===== config.mk =====
export PLATFORM = ihp-sg13g2
export DESIGN_NAME = fft_power_peak_flat
export DESIGN_NICKNAME = d
export VERILOG_FILES = /design/src/rtl/fft_power_peak_if.sv /design/src/rtl/fft_power_peak.sv /design/src/flat_wrapper.sv
export SDC_FILE = /design/constraint.sdc
export NUM_CORES = 2
export LEC_CHECK = 0
export ABC_AREA = 1
export BUFFER_PORTS_ARGS = -buffer_cell sg13g2_buf_4
export CORE_AREA = 18 18 469 472
export DETAILED_ROUTE_END_ITERATION = 8
export DIE_AREA = 0 0 487 490
export PLACE_DENSITY = 0.6
export SLEW_MARGIN = 20
export SYNTH_ARGS = -nofsm -noshare
export SYNTH_HDL_FRONTEND = slang
export SYNTH_SLANG_ARGS = --single-unit

===== constraint.sdc =====
create_clock -name clk -period 9.54 [get_ports clk]
set_clock_uncertainty 0.05 [all_clocks]
set_input_delay 0.954 -clock clk [delete_from_list [all_inputs] [get_ports clk]]
set_output_delay 0.954 -clock clk [all_outputs]
set_load 0.005 [all_outputs]

===== src/rtl/fft_power_peak_if.sv =====
`default_nettype none
// ============================================================================
// Module      : fft_power_peak_if
// Description : Input bin stream and output power stream for fft_power_peak.
// Revision    : 1.0 - initial release
// ============================================================================
interface fft_power_peak_if #(
    parameter int DW = 16
);
    logic              in_valid;
    logic [2*DW-1:0]   in_data;
    logic              in_last;
    logic              out_valid;
    logic              out_ready;
    logic [2*DW-1:0]   out_power;
    logic [3:0]        out_index;
    logic              out_last;

    modport master (
        output in_valid, in_data, in_last, out_ready,
        input  out_valid, out_power, out_index, out_last
    );

    modport slave (
        input  in_valid, in_data, in_last, out_ready,
        output out_valid, out_power, out_index, out_last
    );
endinterface
`default_nettype wire


===== src/rtl/fft_power_peak.sv =====
`default_nettype none
// ============================================================================
// Module      : fft_power_peak
// Description : Captures a 16-bin FFT frame, converts bins to power, tracks the
//               peak and streams powers out in natural bin order.
// Revision    : 1.0 - initial release
// ============================================================================
module fft_power_peak #(
    parameter int DW      = 16,
    parameter bit BIT_REV = 1'b1
) (
    input  wire logic            clk,
    input  wire logic            reset,
    fft_power_peak_if.slave      bus,
    output logic                 peak_valid,
    output logic [3:0]           peak_index,
    output logic [2*DW-1:0]      peak_power,
    output logic                 frame_err,
    output logic                 frame_drop,
    output logic                 busy
);
    localparam logic [1:0] c_COLLECT = 2'd0;
    localparam logic [1:0] c_FLUSH   = 2'd1;
    localparam logic [1:0] c_DRAIN   = 2'd2;
    localparam logic [1:0] c_DROP    = 2'd3;

    logic [1:0]          r_state;
    logic [1:0]          w_state_next;
    logic [3:0]          r_wr_cnt;
    logic [3:0]          r_rd_cnt;
    logic [2*DW-1:0]     r_ram [16];
    logic [2*DW-1:0]     r_peak_power;
    logic [3:0]          r_peak_index;
    logic                r_frame_err;
    logic                r_frame_drop;
    logic                r_drop_pend;
    logic                r_drop_ended;

    logic signed [2*DW-1:0] w_re_ext;
    logic signed [2*DW-1:0] w_im_ext;
    logic [2*DW-1:0]     w_re_sq;
    logic [2*DW-1:0]     w_im_sq;
    logic [2*DW-1:0]     w_power;
    logic [3:0]          w_addr;
    logic                w_wr;
    logic                w_word_last;
    logic                w_xfer;
    logic                w_drop_any;
    logic                w_drop_done;
    logic                w_draining;

    // Each square is at most 2^(2*DW-2), so the sum always fits in 2*DW bits.
    assign w_re_ext    = {{DW{bus.in_data[2*DW-1]}}, bus.in_data[2*DW-1:DW]};
    assign w_im_ext    = {{DW{bus.in_data[DW-1]}},   bus.in_data[DW-1:0]};
    assign w_re_sq     = w_re_ext * w_re_ext;
    assign w_im_sq     = w_im_ext * w_im_ext;
    assign w_power     = w_re_sq + w_im_sq;

    assign w_wr        = bus.in_valid && (r_state == c_COLLECT);
    assign w_word_last = (r_wr_cnt == 4'd15);
    assign w_xfer      = (r_state == c_DRAIN) && bus.out_ready;
    // A word arriving in the final DRAIN cycle still counts toward the drop.
    assign w_drop_any  = r_drop_pend || bus.in_valid;
    assign w_drop_done = r_drop_ended || (bus.in_valid && bus.in_last);

    generate
        if (BIT_REV) begin : g_bitrev
            assign w_addr = {r_wr_cnt[0], r_wr_cnt[1], r_wr_cnt[2], r_wr_cnt[3]};
        end else begin : g_natural
            assign w_addr = r_wr_cnt;
        end
    endgenerate

    always_ff @(posedge clk) begin
        if (reset) begin
            r_state <= c_COLLECT;
        end else begin
            r_state <= w_state_next;
        end
    end

    always_comb begin
        w_state_next = r_state;
        case (r_state)
            c_COLLECT: if (w_wr && w_word_last && bus.in_last) w_state_next = c_FLUSH;
            c_FLUSH:   w_state_next = c_DRAIN;
            c_DRAIN: begin
                if (w_xfer && (r_rd_cnt == 4'd15)) begin
                    w_state_next = (w_drop_any && !w_drop_done) ? c_DROP : c_COLLECT;
                end
            end
            c_DROP:    if (bus.in_valid && bus.in_last) w_state_next = c_COLLECT;
            default:   w_state_next = c_COLLECT;
        endcase
    end

    always_comb begin
        w_draining    = (r_state == c_DRAIN);
        bus.out_valid = w_draining;
        bus.out_power = w_draining ? r_ram[r_rd_cnt] : '0;
        bus.out_index = w_draining ? r_rd_cnt : 4'd0;
        bus.out_last  = w_draining && (r_rd_cnt == 4'd15);
        peak_valid    = (r_state == c_FLUSH);
        busy          = (r_state != c_COLLECT);
    end

    always_ff @(posedge clk) begin
        if (w_wr && !reset) begin
            r_ram[w_addr] <= w_power;
        end
    end

    always_ff @(posedge clk) begin
        if (reset) begin
            r_wr_cnt     <= 4'd0;
            r_rd_cnt     <= 4'd0;
            r_peak_power <= '0;
            r_peak_index <= 4'd0;
            r_frame_err  <= 1'b0;
            r_frame_drop <= 1'b0;
            r_drop_pend  <= 1'b0;
            r_drop_ended <= 1'b0;
        end else begin
            r_frame_err  <= 1'b0;
            r_frame_drop <= 1'b0;

            if (w_wr) begin
                // Ties resolve to the lowest natural bin regardless of arrival order.
                if ((r_wr_cnt == 4'd0) || (w_power > r_peak_power) ||
                    ((w_power == r_peak_power) && (w_addr < r_peak_index))) begin
                    r_peak_power <= w_power;
                    r_peak_index <= w_addr;
                end
                if (w_word_last || bus.in_last) begin
                    r_wr_cnt    <= 4'd0;
                    r_frame_err <= (w_word_last != bus.in_last);
                end else begin
                    r_wr_cnt <= r_wr_cnt + 4'd1;
                end
            end

            if (r_state == c_FLUSH) begin
                r_rd_cnt <= 4'd0;
            end else if (w_xfer) begin
                r_rd_cnt <= r_rd_cnt + 4'd1;
            end

            if (r_state == c_COLLECT) begin
                r_drop_pend  <= 1'b0;
                r_drop_ended <= 1'b0;
            end else if (((r_state == c_FLUSH) || (r_state == c_DRAIN)) && bus.in_valid) begin
                if (!r_drop_pend) begin
                    r_frame_drop <= 1'b1;
                end
                r_drop_pend <= 1'b1;
                if (bus.in_last) begin
                    r_drop_ended <= 1'b1;
                end
            end
        end
    end

    assign peak_index = r_peak_index;
    assign peak_power = r_peak_power;
    assign frame_err  = r_frame_err;
    assign frame_drop = r_frame_drop;
endmodule
`default_nettype wire


===== src/flat_wrapper.sv =====
// flat-port wrapper written by rule: the top's interface ports become plain ports
module fft_power_peak_flat 
#(
    parameter int DW      = 16,
    parameter bit BIT_REV = 1'b1
)
  (clk, reset, peak_valid, peak_index, peak_power, frame_err, frame_drop, busy, bus_in_valid, bus_in_data, bus_in_last, bus_out_ready, bus_out_valid, bus_out_power, bus_out_index, bus_out_last);
  fft_power_peak_if #(.DW(DW)) bus_i ();
  input  wire logic clk;
  input  wire logic reset;
  output logic peak_valid;
  output logic [3:0] peak_index;
  output logic [2*DW-1:0] peak_power;
  output logic frame_err;
  output logic frame_drop;
  output logic busy;
  input wire logic [$bits(bus_i.in_valid)-1:0] bus_in_valid;
  input wire logic [$bits(bus_i.in_data)-1:0] bus_in_data;
  input wire logic [$bits(bus_i.in_last)-1:0] bus_in_last;
  input wire logic [$bits(bus_i.out_ready)-1:0] bus_out_ready;
  output wire logic [$bits(bus_i.out_valid)-1:0] bus_out_valid;
  output wire logic [$bits(bus_i.out_power)-1:0] bus_out_power;
  output wire logic [$bits(bus_i.out_index)-1:0] bus_out_index;
  output wire logic [$bits(bus_i.out_last)-1:0] bus_out_last;
  assign bus_i.in_valid = bus_in_valid;
  assign bus_i.in_data = bus_in_data;
  assign bus_i.in_last = bus_in_last;
  assign bus_i.out_ready = bus_out_ready;
  assign bus_out_valid = bus_i.out_valid;
  assign bus_out_power = bus_i.out_power;
  assign bus_out_index = bus_i.out_index;
  assign bus_out_last = bus_i.out_last;
  fft_power_peak #(.DW(DW), .BIT_REV(BIT_REV)) u_core (.clk(clk), .reset(reset), .bus(bus_i), .peak_valid(peak_valid), .peak_index(peak_index), .peak_power(peak_power), .frame_err(frame_err), .frame_drop(frame_drop), .busy(busy));
endmodule

==> results by group <==
Outcome
  – Status: finished with violations
  – Failing checks: fanout limit

Global route
  – First-pass GRT wire length: approximately 300,000 um
  – GR peak layer: Metal2
  – Antenna violations before repair: 0
  – Grt Metal3 use: 0.166
  – Gr usage total: 0.105
  – Vias in the first global route: between 40,000 and 50,000
  – Metal4 Usage GRT: 0.00918
  – GRT overflow: 0
  – Metal2 Use GR: 0.252
  – Largest net degree at the start of global routing: 17

Placement
  – Port Buffers: roughly 110
  – DP Wirelength: between 150,000 and 200,000 um
  – Dpl cell area: 92,400 um2
  – Post-placement setup slack: 2.24 ns
  – Placer congestion estimate: between 0.5 and 0.6

Drt
  – Via density: around 5.8
  – Pre-antenna DRT Iters: 5
  – Via count: 45,700
  – Drt initial violations: 2,376
  – Routed len/inst: ~25 um
  – Post-DRT Antenna Nets: 0
  – DRT Metal2 WL: 102,000 um
  – Metal3 WL: 84,600 um
  – WL Metal4: between 10,000 and 15,000 um
  – # DRC: 0
  – WL final: 198,000 um

Floorplan
  – Starting density of the core: 0.439
  – Die Span Y: ~490 um
  – Tap Cells: 0
  – Top-level I/O count: 115
  – Row cnt: 119
  – Core Footprint: 203,000 um2
  – Die width: 487 um
  – Die Area: 239,000 um2

Worst setup path
  – Slowest-stage cell, CP: xnor2_1
  – Arr. time, crit path: 7.14 ns
  – CP max stage delay: 0.41 ns
  – CP startpoint kind: input pin
  – Critical path data required time: 9.71 ns
  – Max Fanout on Critical Path: 8
  – CP most frequent cell: nand2_2
  – Worst Setup Path Type: input pin to register
  – Worst Setup End Kind: register

STA
  – Tcrit/Tclk final: 0.731
  – Max_slew headroom: 0.713
  – Final Hold Fails: 0
  – Fmax achieved: 143 MHz
  – Setup_tns: 0 ns
  – Pins over their fanout limit: 1
  – Final Setup Violations: 0
  – Worst-Margin Slew: 0.719 ns
  – Final min period: 6.97 ns
  – RSZ-0062 raised after global routing: no
  – Fin. max-slew vios: 0
  – PnR worst setup slack: 2.57 ns

Worst hold path
  – HP Class: register to register

CTS
  – CTS Hold Bufs: 0
  – Postcts setup bufs: 0
  – Max Root-Sink Buffers: 3
  – Number of H-tree levels: 4
  – Sinks on Clock Net: 566
  – Clock slew seen by the registers of the worst setup and hold paths: 0.02 ns
  – CTS resizes: 0
  – CTS buffer count: 88
  – CTS tree: done
  – Clock Latency Late Sink: 0.33 ns
  – Clk root buf: buf_16

Logic synthesis
  – Synth warnings: 1
  – Yosys cell types: 37
  – Synthesized area: just under 90,000 um2
  – Avg Cell Area, Syn: 12.6 um2
  – Synthesis-stage register bit count: 566
  – Post-Synthesis Cells: 7,053
  – Post-synthesis sequential area ratio: 0.311

Cells and area
  – Commonest non-fill, non-tap cell in the layout: a21oi_1
  – Share of layout cells above drive strength 1: 0.0617
  – Synthesis-to-finish area growth: 8.67%
  – Nets: 7,869
  – Ant. Diodes: 0
  – Final Util: 0.477
  – Filler Cells Inserted: between 10,000 and 15,000
  – Final instance area: 96,800 um2
  – Most frequent cells in the layout: a21oi_1 (889), nand2_1 (869), nor2_1 (810)

Run
  – Max-cap violations: 0
## path summary, 6_finish.rpt
| check | from | to | slack, ns | depth (start not counted) |
|---|---|---|---|---|
| worst max-delay path | bus_in_data[16] | u_core.peak_index[3] | 2.57 | 56 |
| worst min-delay path | u_core.r_drop_pend | u_core.frame_drop | 0.20 | 1 |
| worst max register to register | u_core.r_state[0] | u_core.r_ram[7][14] | 6.28 | 15 |
| worst min register to register | u_core.r_drop_pend | u_core.frame_drop | 0.20 | 1 |
## synthesized netlist by cell type (all sizes together)
master	number	share of area
and3	2	0.00029
nand3	584	0.060
buf	461	0.066
nor2b	162	0.018
xor2	364	0.059
tiehi	1	0.000082
nand2b	430	0.044
nand4	7	0.00086
inv	604	0.039
o21ai	313	0.032
nand3b	12	0.0017
nor4	1	0.00012
nor2	822	0.067
a221oi	12	0.0020
nand2	1041	0.092
a22oi	71	0.0087
a21o	71	0.010
nor3	22	0.0023
or2	6	0.00065
and2	88	0.0090
xnor2	518	0.084
dfrbpq	566	0.31
a21oi	895	0.092
## state kept, by name (all words and copies together), names as in the netlist, named ones only
register and count:
u_core.frame_err 1, u_core.r_rd_cnt 4, u_core.frame_drop 1, u_core.r_drop_ended 1, u_core.r_state 2, u_core.r_drop_pend 1, u_core.peak_index 4, u_core.peak_power 32
u_core.r_wr_cnt 4, u_core.r_ram 512
## worst max-delay path, delay by kind of cell
family,cells,cell delay (ns)
AO/OA/AOI/OAI,4,0.63
XOR/XNOR,5,0.95
buffers and inverters,10,1.50
AND/OR/NAND/NOR,37,3.09
## logic make-up (layout without fill, tap and decap cells)
group,count (synthesis),in the layout,share of synthesized area
AND/OR/NAND/NOR,3177,3177,0.296
XOR/XNOR,882,882,0.144
flip-flops,566,566,0.311
AO/OA/AOI/OAI,1362,1362,0.144
buffers and inverters,1065,1287,0.105
other,1,566,0.0000815
## stage by stage
step                      std cells  hold slack, ns
after detailed placement       7742           0.202
after floorplan                7618           0.184
after global placement         7742           0.196
after CTS                      7840           0.205
after global routing           7840           0.218
final                          7840           0.205
## area by class of cell
cell class	instances	area [um2]	area share
Timing Repair Buffer	585	5070	0.0524
Clock inverter	1	7.26	0.0000750
Clock buffer	97	4400	0.0455
Multi-Input combinational cell	5421	52000	0.537
Tie cell	566	4110	0.0425
Sequential cell	566	27700	0.287
Inverter	604	3470	0.0359
## routing by layer
metal / vias up / share of wire
Metal5: - / 0.00073
Metal4: 33 / 0.057
Metal2: 20600 / 0.51
Metal3: 1186 / 0.43
Metal1: 23900 / -
Power is not shown: default switching activity piles up to over one toggle a cycle in this logic, so the estimate is an artifact.
